## src/rtl/seq_restoring_divider.sv

```systemverilog
// seq_restoring_divider
// ---------------------------------------------------------------------------
// Multi-cycle unsigned restoring divider. One trial subtraction per clock,
// done in the Diff/Borr form R + ~D + 1 over WIDTH+1 bits. Bit WIDTH of the
// trial result is the borrow. When the borrow is set the partial remainder is
// restored (kept as it was) and a 0 quotient bit is shifted in.
//
// Optional feature (macro SIGNED_DIV_EN): adds the signed_op input. When
// signed_op is set, the operands are divided as two's-complement values.
// The overflow case (most negative / -1) finishes without iterating.
//
// Handshake: start is sampled only in IDLE. The accepting edge latches the
// operands and raises busy. busy stays high for WIDTH cycles. done then
// pulses for one cycle, and the results become valid in that same cycle.
// The results hold until the next accepted start. A start seen while busy
// or in DONE is dropped, not queued. A divisor of 0 skips BUSY entirely.
//
// The FSM register is `state` (type state_t), open to hierarchical probes.
//
// Ports:
//   clk          rising-edge clock
//   rst_n        asynchronous active-low reset
//   start        division request
//   dividend     numerator, latched on the accepting edge
//   divisor      denominator, latched on the accepting edge
//   signed_op    (SIGNED_DIV_EN only) treat the operands as signed
//   quotient     registered quotient
//   remainder    registered remainder
//   busy         high while the iterations run
//   done         one-cycle completion pulse
//   div_by_zero  set with done when the divisor was 0; held with the results
module seq_restoring_divider #(
  parameter int WIDTH = 4
) (
  input  logic             clk,
  input  logic             rst_n,
  input  logic             start,
  input  logic [WIDTH-1:0] dividend,
  input  logic [WIDTH-1:0] divisor,
`ifdef SIGNED_DIV_EN
  input  logic             signed_op,
`endif
  output logic [WIDTH-1:0] quotient,
  output logic [WIDTH-1:0] remainder,
  output logic             busy,
  output logic             done,
  output logic             div_by_zero
);

  localparam int CW = $clog2(WIDTH + 1);
  localparam logic [CW-1:0]    LAST    = CW'(WIDTH);
  localparam logic [WIDTH-1:0] MOST_NEG = {1'b1, {(WIDTH-1){1'b0}}};
  localparam logic [WIDTH:0]   ONE_W1   = (WIDTH+1)'(1);

  typedef enum logic [1:0] {
    S_IDLE = 2'd0,
    S_BUSY = 2'd1,
    S_DONE = 2'd2
  } state_t;

  state_t           state;
  logic [WIDTH-1:0] part_rem;
  logic [WIDTH-1:0] part_quo;
  logic [WIDTH-1:0] dvs;
  logic [CW-1:0]    count;

  // One iteration. The shift moves the MSB of Q into R. R stays below
  // 2^(WIDTH-1) until the last shift, so WIDTH bits hold the shifted value.
  logic [WIDTH-1:0] rem_shift;
  logic [WIDTH-1:0] quo_shift;
  logic [WIDTH:0]   trial;
  logic             borrow;
  logic [WIDTH-1:0] next_rem;
  logic [WIDTH-1:0] next_quo;
  logic [CW-1:0]    count_next;

  assign rem_shift  = {part_rem[WIDTH-2:0], part_quo[WIDTH-1]};
  assign quo_shift  = {part_quo[WIDTH-2:0], 1'b0};
  assign trial      = {1'b0, rem_shift} + {1'b1, ~dvs} + ONE_W1;
  assign borrow     = trial[WIDTH];
  assign next_rem   = borrow ? rem_shift : trial[WIDTH-1:0];
  assign next_quo   = {quo_shift[WIDTH-1:1], ~borrow};
  assign count_next = count + CW'(1);

  // Operand conditioning and result sign fix-up
  logic [WIDTH-1:0] mag_a;
  logic [WIDTH-1:0] mag_b;
  logic             ovf;
  logic [WIDTH-1:0] fin_quo;
  logic [WIDTH-1:0] fin_rem;

`ifdef SIGNED_DIV_EN
  logic neg_quo;
  logic neg_rem;
  logic a_neg;
  logic b_neg;

  assign a_neg   = signed_op & dividend[WIDTH-1];
  assign b_neg   = signed_op & divisor[WIDTH-1];
  // The magnitude of MOST_NEG is 2^(WIDTH-1), which is still exact when
  // read as unsigned.
  assign mag_a   = a_neg ? -dividend : dividend;
  assign mag_b   = b_neg ? -divisor  : divisor;
  assign ovf     = signed_op & (dividend == MOST_NEG) & (divisor == '1);
  assign fin_quo = neg_quo ? -next_quo : next_quo;
  assign fin_rem = neg_rem ? -next_rem : next_rem;
`else
  assign mag_a   = dividend;
  assign mag_b   = divisor;
  assign ovf     = 1'b0;
  assign fin_quo = next_quo;
  assign fin_rem = next_rem;
`endif

  always_ff @(posedge clk or negedge rst_n) begin
    if (!rst_n) begin
      state       <= S_IDLE;
      part_rem    <= '0;
      part_quo    <= '0;
      dvs         <= '0;
      count       <= '0;
      quotient    <= '0;
      remainder   <= '0;
      busy        <= 1'b0;
      done        <= 1'b0;
      div_by_zero <= 1'b0;
`ifdef SIGNED_DIV_EN
      neg_quo     <= 1'b0;
      neg_rem     <= 1'b0;
`endif
    end else begin
      done <= 1'b0;
      case (state)
        S_IDLE: begin
          if (start) begin
            if (divisor == '0) begin
              // RV32I M convention: all-ones quotient, dividend as remainder
              quotient    <= '1;
              remainder   <= dividend;
              div_by_zero <= 1'b1;
              done        <= 1'b1;
              state       <= S_DONE;
            end else if (ovf) begin
              quotient    <= MOST_NEG;
              remainder   <= '0;
              div_by_zero <= 1'b0;
              done        <= 1'b1;
              state       <= S_DONE;
            end else begin
              part_rem <= '0;
              part_quo <= mag_a;
              dvs      <= mag_b;
              count    <= '0;
              busy     <= 1'b1;
              state    <= S_BUSY;
`ifdef SIGNED_DIV_EN
              neg_quo  <= a_neg ^ b_neg;
              neg_rem  <= a_neg;
`endif
            end
          end
        end
        S_BUSY: begin
          part_rem <= next_rem;
          part_quo <= next_quo;
          count    <= count_next;
          if (count_next == LAST) begin
            quotient    <= fin_quo;
            remainder   <= fin_rem;
            div_by_zero <= 1'b0;
            busy        <= 1'b0;
            done        <= 1'b1;
            state       <= S_DONE;
          end
        end
        S_DONE: begin
          state <= S_IDLE;
        end
        default: begin
          state <= S_IDLE;
        end
      endcase
    end
  end

endmodule

```

## config.mk

```make
export PLATFORM = asap7
export DESIGN_NAME = seq_restoring_divider
export DESIGN_NICKNAME = d
export VERILOG_FILES = /design/src/rtl/seq_restoring_divider.sv
export SDC_FILE = /design/constraint.sdc
export NUM_CORES = 1
export LEC_CHECK = 0
export BUFFER_PORTS_ARGS = -buffer_cell BUFx2_ASAP7_75t_R
export CAP_MARGIN = 20
export CELL_PAD_IN_SITES_DETAIL_PLACEMENT = 1
export CELL_PAD_IN_SITES_GLOBAL_PLACEMENT = 2
export CORE_UTILIZATION = 42
export CORNER = TC
export DETAILED_ROUTE_END_ITERATION = 10
export PLACE_DENSITY = 0.83
export SLEW_MARGIN = 20
export SYNTH_ARGS = -nofsm -noshare
export SYNTH_HDL_FRONTEND = slang
export SYNTH_SLANG_ARGS = --single-unit
```

## constraint.sdc

```tcl
# times in ps, capacitances in fF
create_clock -name clk -period 600 [get_ports clk]
set_clock_uncertainty 5 [all_clocks]
set_input_delay 60 -clock clk [delete_from_list [all_inputs] [get_ports clk]]
set_output_delay 60 -clock clk [all_outputs]
set_load 1 [all_outputs]
```

# Word-level counts from Yosys, hierarchy flattened
# Cells that the tools add are included.
word_totals:
  regBits: 27
  inputBits: 11
classes:
  add_sub_neg: 3
  n_eq_ne: 6
  mux: 33
  bitwise: 3
  n_reduce_logical: 8
ops:
  columns: ["cell", "count"]
  rows:
  - ["4-bit 2-to-1 mux", 9]
  - ["4-bit case mux with 2 select lines", 3]
  - ["3-bit 2-to-1 mux", 4]
  - ["3-bit case mux with 2 select lines", 2]
  - ["1-bit 2-to-1 mux", 8]
  - ["2-bit inequality test, second input constant", 4]
  - ["4-bit AND reduction", 2]
  - ["2-bit 2-to-1 mux", 3]
  - ["1-bit case mux with 2 select lines", 3]
  - ["3-bit AND reduction", 2]
  - ["4-bit by 5-bit adder with 5-bit output", 1]
  - ["5-bit by 1-bit adder with 5-bit output, second input constant", 1]
  - ["4-bit logical NOT", 1]
  - ["4-bit inverter", 1]
  - ["2-bit case mux with 2 select lines", 1]
  - ["3-bit by 1-bit adder with 3-bit output, second input constant", 1]
  - ["3-bit == test, second input constant", 1]
  - ["2-bit by 1-bit == test with 1-bit output, second input constant", 1]
  - ["2-bit logical NOT", 1]
  - ["1-bit inverter", 2]
  - ["2-bit AND reduction", 1]
  - ["2-bit nonzero test", 1]

# Longest topological paths before layout
# Gate-level depths: netlist (run 1).
logic_depth:
  word_depth: 6
  depth_mapped: 8
  ltp_nobuf: 8

# Worst setup path after synthesis (run 1)
# No wires, ideal clock.
synth_timing:
  kind: "register -> register"
  startpoint: "register part_quo[3]"
  endpoint: "register remainder[3]"
  setup_ps: 8.5
  arrival_time_ps: 303.1
  slack_ps: 283.4
  path_stages_with_launch: 9
  n_path_buf: 0
  cell_sequence: "DFFASRHQNx1 -> INVx1 -> NOR2x1 -> FAx1 -> INVx1 -> AO22x1 -> OA211x2 -> OR4x1 -> OA211x2"
synth_via:
  elab_chain_len: 5
synth_lines:
  columns: ["item", "line", "source"]
  rows:
  - ["from (decl)", "63", "logic [WIDTH-1:0] part_quo;"]
  - ["from (signal assigned)", "151", "part_quo <= mag_a;"]
  - ["from (signal assigned)", "165", "part_quo <= next_quo;"]
  - ["4-bit by 5-bit adder with 5-bit output", "79", "assign trial = {1'b0, rem_shift} + {1'b1, ~dvs} + ONE_W1;"]
  - ["5-bit by 1-bit adder with 5-bit output", "79", null]
  - ["4-bit 2-to-1 mux", "81", "assign next_rem = borrow ? rem_shift : trial[WIDTH-1:0];"]
  - ["4-bit 2-to-1 mux", "167", "if (count_next == LAST) begin"]
  - ["4-bit case mux with 2 select lines", "133", "case (state)"]
  - ["to (signal assigned)", "139", "remainder <= dividend;"]
  - ["to (signal assigned)", "169", "remainder <= fin_rem;"]
  - ["to (decl)", "44", "output logic [WIDTH-1:0] remainder,"]
# Every way passes these cells. The select of a mux whose other input is x is not followed.
# A chain may end at the register's enable or synchronous reset.

# Final worst setup path (run 1)
# Ends and elaborated chain as after synthesis.

==> results.yml, run 1 <==
run_status:
  status: "finished, final reports clean"
power:
  p_switching_mw: 0.1339
  power_density_mw_per_mm2: 11960
  seqPwrFrac: 0.367
  p_int_mw: 0.1808
  switching_share: 0.4255
  ir_drop_mv: 2.061
  comb_power_share: 0.559
  power_frac_clock: 0.074
  p_leak_nw: 15.76
clock_tree:
  clk_pin_slew_worst_paths_ps: 49
  ctsResizeCount: 0
  cts.sinks: 27
  cts_buffers: 3
  htree_levels: 1
  cts_tree: "done"
  holdBufCountCts: 0
  post-cts-setup-buffers: 0
  cts_buffer_depth: 2
  clk_latency_ps: 53
  clockRootBuffer: "BUFx2"
placement:
  dp_hpwl_um: 340
  dp.cells: 248
  dp_slack_ps: 269.7
  io_buffers: 21
  gp_congestion: 0.5174
synth:
  synth_seq_cells: 27
  syn_area_um2: 22.22
  syn_avg_cell_area_um2: 0.1452
  synth_cell_types: 32
  yosys_warnings: 1
  yosysSeqAreaShare: 0.4606
  netlist_instances: 153
drt:
  routed_via_density: 6.020
  wl_m4_um: 19
  drc: 0
  routed-wl-m3_um: 224
  routedWlPerCell_um: 1.758
  wirelength_um: 443
  wl_m2_um: 184
  final_antenna_net_count: 0
  drtPass1Iterations: 3
  drtIter0Drc: 31
  vias: 1517
setup_path:
  path_max_fanout: 6
  cpPeakStageDelay_ps: 64
  worstPathRequired_ps: 647
  path_cells: "INVx1 > NOR2x1 > FAx1 > INVx1 > AO22x1 > OA211x2 > OR4x1 > OA211x2"
  start_kind: "flip-flop"
  slowest_stage: "DFFASRHQNx1"
  crit_type: "flip-flop to flip-flop"
  crit_arrival_ps: 385
  cp-end-kind: "flip-flop"
final_layout:
  drive_gt1_frac: 0.2950
  post_layout_nonfiller_instances: 252
  area_delta_synth_final_pct: 18.44
  antennaDiodeCount: 0
  nets: 213
die:
  initial_core_util: 0.4374
  io_pins: 22
  fp-row-count: 26
  die_x_um: 9.273
  core_area_um2: 50.80
  die-area_um2: 85.99
  die_h_um: 9.273
timing:
  rsz0062_at_grt: "no"
  tightest_slew_ps: 119.1
  final_max_slew_viol_count: 0
  hold_viol: 0
  slew-limit-headroom: 0.6277
  post-route-period-util: 0.5623
  layout_setup_ws_ps: 262.6
  finalSetupTns_ps: 0
  max_freq_ghz: 2.964
  holdWs_ps: 10.51
  period_minus_slack_ps: 337.4
  final-setup-viol-count: 0
run:
  cap_violations: 0
min_path:
  hold_path.class: "primary input to async pin"
global_routing:
  grt_pass1_vias: 1441
  grt_max_degree: 28
  grt_overflow: 0
  grt_pass1_wl_um: 725
  grtUsageTotal: 0.06608
## cell usage in the layout (no fill, tap or decap), types with 2 or more instances in the layout
| master | synthesis | layout |
|---|---|---|
| INVx1 | 23 | 23 |
| NOR2x1 | 7 | 7 |
| DFFASRHQNx1 | 27 | 27 |
| NAND2x1 | 10 | 10 |
| OR3x1 | 5 | 5 |
| AND3x1 | 5 | 5 |
| INVx2 | 2 | 2 |
| BUFx2 | 1 | 24 |
| OAI21x1 | 4 | 4 |
| AO21x1 | 13 | 13 |
| AND4x1 | 2 | 2 |
| NOR2x2 | 3 | 3 |
| AOI211x1 | 2 | 2 |
| XOR2x2 | 2 | 2 |
| OA21x2 | 4 | 4 |
| AND2x2 | 7 | 7 |
| OA211x2 | 9 | 9 |
| TIEHIx1 | 1 | 27 |
| MAJx2 | 2 | 2 |
| AOI21x1 | 6 | 6 |
| AOI22x1 | 5 | 5 |
| OR4x1 | 2 | 2 |
## layer usage
layer / up-vias / part of all wire / track usage
M1: 581 / - / -
M2: 876 / 0.42 / 0.1495
M3: 43 / 0.51 / 0.1354
M4: 17 / 0.043 / 0.01558
M5: 0 / 0.032 / 0.02022
M6: 0 / 0 / 0
M7: - / 0 / 0
## synthesized netlist by cell type (all sizes together)
cell type  instances  share of area
OR4                2         0.0092
XOR2               2          0.014
AND4               2         0.0092
OA22               1         0.0066
OA222              1         0.0079
DFFASRHQN         27           0.46
OAI21              4          0.021
AND2               7          0.028
MAJ                2          0.012
NAND2             10          0.039
AND3               5          0.020
OR2                2         0.0092
AOI22              5          0.033
OR3                5          0.020
AOI211             2          0.016
BUF                4          0.018
TIEHI              1         0.0020
OA211              9          0.047
NAND3              1         0.0072
OA21               4          0.018
AO22               1         0.0059
FA                 1         0.0092
NOR2              10          0.047
XNOR2              1         0.0072
AO21              13          0.051
AOI21              6          0.031
INV               25          0.051
## sequential cells by signal, indices dropped and copies added, names as in the netlist, 2 cells and up
name and count:
remainder 4, part_quo 4, dvs 4, quotient 4
count 3, state 2, part_rem 3
## worst paths after layout
check	to	cells past startpoint	slack, ps	start
max in group asynchronous	dvs[1]	1	548	rst_n
min in group clk	dvs[1]	2	15	divisor[1]
worst min register to register	quotient[3]	1	50	quotient[3]
worst max-delay path	remainder[3]	8	263	part_quo[3]
worst max register to register	remainder[3]	8	263	part_quo[3]
worst min-delay path	remainder[0]	1	11	rst_n
## power groups by stage
stage	registers (mW)	logic, mW	clock network, mW
global route	0.118	0.186	0.0252
global placement	0.117	0.175	0
finish	0.115	0.176	0.0232
detailed placement	0.118	0.176	0
floorplan	0.111	0.154	0
CTS	0.116	0.177	0.0239
## critical path, delay by kind of cell (launching register included)
family	cells	cell delay (ps)
buf+inv	2	55
simple gates	2	60
flops	1	64
fa+ha+maj	1	43
compound gates	3	109
## through the flow
| step | power (mW) | util | area, um2 |
|---|---|---|---|
| 2_1_floorplan | 0.2654 | - | 23.36 |
| 3_3_place_gp | 0.2921 | 0.5121 | 26.01 |
| 3_5_place_dp | 0.2942 | 0.5121 | 26.01 |
| 4_1_cts | 0.3168 | 0.5181 | 26.32 |
| 5_1_grt | 0.3285 | 0.5181 | 26.32 |
| 6_report | 0.3148 | 0.5181 | 26.32 |
## cell families (layout without fill, tap and decap cells)
group,count (synthesis),in the layout,synth area share
DFF,27,27,0.4606
AOI/OAI and AO/OA,46,46,0.2382
xor gates and xnor gates,3,3,0.02165
and+or+nand+nor,44,44,0.1883
other,1,27,0.001969
buffers and inverters,29,50,0.06824
adders and majority gates,3,3,0.02100
## cell type report
class,count,area (um2)
fill,361,24.48
multi-input combinational,96,10.42
sequential,27,10.24
timing repair buffer,21,1.531
tap,52,1.516
tie,27,1.181
inverter,25,1.123
clock buffer,3,0.2187
clock inverter,1,0.08748
No activity file was read; power rests on OpenSTA's default activity.
==> run 2, diff against run 1 <==
Settings changed: CORE_UTILIZATION 42 to 35, PLACE_DENSITY 0.83 to 0.74.
Clock period 600 ps to 280 ps, I/O delays scaled along.
==> run 2 against run 1 <==
The flow now finishes with violations (negative setup slack). Power is 130% higher. Utilization shrank 5.5 points. Sequential share of layout area fell by 3.4 points. Global-route usage fell by 0.23 points. Clock-buffer cell count up 1. Combinational power grew to 2.6 times the previous value. Register-to-register slack got worse by 280 ps. Cell area rose by 9.5%. Final cell count rose by 13%. Critical path depth did not move. Largest cell class unchanged.
==> results.yml, run 2 (synthesis results as in run 1) <==
run_status:
  status: "complete, but fails checks"
  violations: "negative setup slack"
drt:
  wirelength_um: 486
  drtPass1Iterations: 4
  drc: 0
  wl_m2_um: 187
  routedWlPerCell_um: 1.699
  wl_m4_um: 22
  vias: 1667
  routed-wl-m3_um: 263
  routed.top_layer: "M5"
  final_antenna_net_count: 0
  drtIter0Drc: 38
  routed_via_density: 5.829
setup_path:
  cp-end-kind: "flip-flop"
  r2r_end: "remainder[3]"
  cpPeakStageDelay_ps: 68
  cp_num_buf_inv: 2
  slowest_stage: "DFFASRHQNx1"
  start_kind: "flip-flop"
  crit_family: "compound AO/OA/AOI/OAI gates"
  path_depth: 8
  worstPathRequired_ps: 325
  rrSetupSlack_ps: -17
  regToRegStartpoint: "part_quo[3]"
  path_max_fanout: 3
  critPathMostFrequentCell: "OA211x2"
  setup.worst_path.start: "part_quo[3]"
  cp-endpoint: "remainder[3]"
  path_cells: "INVx2 > NOR2x1 > FAx1 > INVx1 > AO22x2 > OA211x2 > OR4x1 > OA211x2"
  crit_type: "flip-flop to flip-flop"
  r2r_cells: 8
  crit_arrival_ps: 342
global_routing:
  grt_max_degree: 24
  grt_overflow: 0
  grt_pass1_vias: 1690
  grt_pass1_wl_um: 801
  grtUsageTotal: 0.06378
die:
  fp-row-count: 29
  initial_core_util: 0.3575
  die_h_um: 9.967
  io_pins: 22
  core_area_um2: 62.15
  die-area_um2: 99.34
  die_x_um: 9.967
timing:
  layout_setup_ws_ps: -17.12
  hold_viol: 0
  max_freq_ghz: 3.366
  slew-limit-headroom: 0.6646
  tightest_slew_ps: 107.3
  final-setup-viol-count: 3
  period_minus_slack_ps: 297.1
  rsz0062_at_grt: "yes"
  post-route-period-util: 1.061
  final_max_slew_viol_count: 0
power:
  finalPower_mw: 0.7383
  ir_drop_mv: 4.093
  power_density_mw_per_mm2: 25630
  p_leak_nw: 18.73
min_path:
  hold_path.class: "primary input to flip-flop"
  worstHoldStart: "divisor[3]"
placement:
  gp_congestion: 0.5357
  place_area_um2: 27.61
  dp_slack_ps: -13.00
  dp_hpwl_um: 380.8
  io_buffers: 21
final_layout:
  multi_input_area_um2: 10.44
  area_delta_synth_final_pct: 29.66
  fin_area_um2: 28.81
  antennaDiodeCount: 0
  layout_commonest_cell: "BUFx2"
  layout_common_cells: "BUFx2, DFFASRHQNx1, TIEHIx1"
  final-seq-area_um2: 10.24
  drive_gt1_frac: 0.3904
  fillCellCount: 426
  nets: 241
clock_tree:
  clk_latency_ps: 51
  cts_buffer_depth: 2
  ctsResizeCount: 0
  cts_buffers: 3
  cts_tree: "done"
  cts.sinks: 27
  clockRootBuffer: "BUFx2"
  clk_pin_slew_worst_paths_ps: 45
  htree_levels: 1
run:
  cap_violations: 0
run 2: cell count changes in the layout (fill, tap and decap cells not counted):
cell    delta
INVx2      +1
AO22x2     +1
AO22x1     -1
BUFx2     +11
BUFx3     +18
INVx4      -1
INVx1      -1
run 2: worst min-delay path by stage:
stage,end,slack [ps],cells past startpoint
finish,dvs[3],2,3
global route,dvs[3],2,3
CTS,dvs[3],0.6,3
detailed placement,done,48,1
global placement,done,47,1
floorplan,busy,2,0
run 2: metal layers:
layer	vias to the layer above	GRT usage
M1	637	-
M2	954	0.1367
M3	60	0.1402
M4	16	0.01109
M5	0	0.01928
M6	0	0
M7	-	0
run 2: through the flow:
| stage | setup TNS, ps | utilization | std cells | hold slack (ps) |
|---|---|---|---|---|
| after floorplan | -43.75 | - | 179 | 1.837 |
| after global placement | -8.875 | 0.4443 | 270 | 46.86 |
| after detailed placement | -14.30 | 0.4443 | 270 | 48.27 |
| after CTS | -22.64 | 0.4635 | 286 | 0.6046 |
| after global routing | -65.30 | 0.4635 | 286 | 1.654 |
| final | -23.63 | 0.4635 | 286 | 2.364 |
run 2: power by group:
group          internal [mW]  leakage (nW)  total [mW]  switching (mW)
combinational          0.234          13.7       0.456           0.222
sequential             0.189          4.74       0.234          0.0447
clock                 0.0147         0.273      0.0485          0.0339
run 2: timing repair:
item,in CTS,in global routing
setup endpoints to repair,2,4
pin swaps,2,0
setup buffers,2,0
hold buffers,10,0
hold endpoints to repair,31,0
run 2: cell type report:
cell class              count  area share
flip-flops and latches     27      0.3553
repair buffers             49      0.1331
inverters                  25     0.03947
multi-input cells          96      0.3623
well taps                  58     0.05870
tie cells                  27     0.04099
clock buffers               4     0.01012
run 2: worst reg2reg max path: stages (launching register included):
cell and delay, ps:
DFFASRHQNx1 68, INVx2 13, NOR2x1 17, FAx1 31, INVx1 22, AO22x2 33, OA211x2 34, OR4x1 38
OA211x2 35
==> run 3, diff against run 2 <==
Settings changed: PLACE_DENSITY 0.74 to unset, PLACE_DENSITY_LB_ADDON set to 0.1, SLEW_MARGIN 20 to unset.
Clock period 280 ps to 252 ps, I/O delays scaled along.
==> run 3 against run 2 <==
The flow still finishes with violations (negative setup slack). Global-route usage shrank 0.28 points. Combinational power grew 15%. Non-clock buffer count grew 7. Sequential share of layout area shrank 0.96 points. Flip-flop and latch count is the same. Final cell count grew 2.4%. Die area is the same. Critical endpoint unchanged. Utilization grew 1.3 points. Hold slack gained 1.6 ps. Largest power group unchanged.
==> results.yml, run 3 (synthesis results as in run 1) <==
power:
  p_int_mw: 0.5139
  seqPwrFrac: 0.301
  p_leak_nw: 20.19
  p_switching_mw: 0.3362
  power_frac_clock: 0.080
  ir_drop_mv: 5.055
  switching_share: 0.3955
  comb_power_share: 0.618
  finalPower_mw: 0.8502
  power_density_mw_per_mm2: 28710
min_path:
  min_path_cells: 4
  min_to: "remainder[2]"
  hold_path.class: "primary input to flip-flop"
  worstHoldStart: "dividend[2]"
global_routing:
  grt_pass1_wl_um: 771
  grtUsageTotal: 0.06102
  grt_overflow: 0
  grt_pass1_vias: 1629
  grt_max_degree: 28
clock_tree:
  cts_buffer_depth: 2
  ctsResizeCount: 0
  cts.sinks: 27
  clk_latency_ps: 52
  clockRootBuffer: "BUFx2"
  htree_levels: 1
  clk_pin_slew_worst_paths_ps: 48
  cts_buffers: 3
  cts_tree: "done"
setup_path:
  critPathMostFrequentCell: "OA211x2"
  start_kind: "flip-flop"
  r2r_end: "remainder[3]"
  slowest_stage: "DFFASRHQNx1"
  r2r_cells: 8
  regToRegStartpoint: "part_quo[3]"
  crit_arrival_ps: 342
  crit_type: "flip-flop to flip-flop"
  cp-end-kind: "flip-flop"
  worstPathRequired_ps: 298
  path_cells: "INVx2 > NOR2x1 > FAx1 > INVx1 > AO22x2 > OA211x2 > OR4x1 > OA211x2"
  cp_num_buf_inv: 2
  crit_family: "compound AO/OA/AOI/OAI gates"
  rrSetupSlack_ps: -43
  path_max_fanout: 3
  path_depth: 8
  cpPeakStageDelay_ps: 70
drt:
  drtPass1Iterations: 3
  routed_via_density: 5.778
  wirelength_um: 475
  routedWlPerCell_um: 1.621
  final_antenna_net_count: 0
  drtIter0Drc: 27
  drc: 0
  vias: 1693
die:
  fp-row-count: 29
  die_x_um: 9.967
  core_area_um2: 62.15
  initial_core_util: 0.3575
  io_pins: 22
  die-area_um2: 99.34
  die_h_um: 9.967
timing:
  tightest_slew_ps: 128.8
  final_max_slew_viol_count: 0
  max_freq_ghz: 3.388
  post-route-period-util: 1.171
  rsz0062_at_grt: "yes"
  final-setup-viol-count: 9
  layout_setup_ws_ps: -43.16
  hold_viol: 0
  period_minus_slack_ps: 295.2
  slew-limit-headroom: 0.5974
run_status:
  violations: "negative setup slack"
  status: "complete, but fails checks"
final_layout:
  fillCellCount: 451
  nets: 248
  drive_gt1_frac: 0.4085
  area_delta_synth_final_pct: 33.27
  post_layout_nonfiller_instances: 293
  layout_common_cells: "BUFx2, DFFASRHQNx1, TIEHIx1"
  antennaDiodeCount: 0
  layout_commonest_cell: "BUFx2"
  final_util: 0.4764
run:
  cap_violations: 0
placement:
  dp.cells: 276
  dp_hpwl_um: 382
  io_buffers: 21
  gp_congestion: 0.5533
-- run 3: worst max path at each step --
stage	start	end	slack (ps)
after floorplan	part_quo[3]	remainder[3]	-55
after global placement	part_quo[3]	remainder[3]	-36
after global routing	part_quo[3]	remainder[3]	-50
after CTS	part_quo[3]	remainder[3]	-44
final	part_quo[3]	remainder[3]	-43
after detailed placement	part_quo[3]	remainder[3]	-42
-- run 3: stage by stage --
step	setup slack, ps	instance area [um2]	hold slack (ps)	TNS [ps]
2_1_floorplan	-55.27	23.39	-0.9627	-182.1
3_3_place_gp	-35.85	28.14	45.00	-92.02
3_5_place_dp	-41.54	28.14	44.96	-124.0
4_1_cts	-44.16	29.47	2.599	-204.8
5_1_grt	-49.62	29.61	1.463	-263.7
6_report	-43.16	29.61	3.944	-189.1
-- run 3: final cells by class --
class / count / area, um2 / share of cell area
Sequential cell: 27 / 10.24 / 0.3456
Clock buffer: 4 / 0.4228 / 0.01428
Tie cell: 27 / 1.181 / 0.03988
Multi-Input combinational cell: 96 / 10.44 / 0.3525
Tap cell: 58 / 1.691 / 0.05711
Timing Repair Buffer: 56 / 4.505 / 0.1521
Inverter: 25 / 1.137 / 0.03840
-- run 3: power by group through the flow --
stage	registers [mW]	logic (mW)	clock network, mW
finish	0.256	0.526	0.0684
global route	0.260	0.553	0.0724
CTS	0.260	0.523	0.0687
detailed placement	0.265	0.508	0
global placement	0.263	0.505	0
floorplan	0.265	0.369	0
-- run 3: layer usage --
metal	wire length [um]	track usage	part of all wire	up-vias
M7	0	0	0	-
M6	0	0	0	0
M3	238	0.1241	0.50	66
M1	-	-	-	651
M5	15	0.01928	0.032	0
M4	26	0.01233	0.055	18
M2	194	0.1404	0.41	958
-- run 3: repair_timing --
item / CTS / global route
endpoints found under the hold margin: 31 / 0
hold buffers: 10 / 0
endpoints found under the setup margin: 9 / 14
pin swaps: 8 / 5
setup buffers: 2 / 1
-- run 3: worst register-to-register path, stage by stage, from the launching register on --
cell	delay [ps]
DFFASRHQNx1	70
INVx2	14
NOR2x1	16
FAx1	30
INVx1	22
AO22x2	33
OA211x2	34
OR4x1	36
OA211x2	36
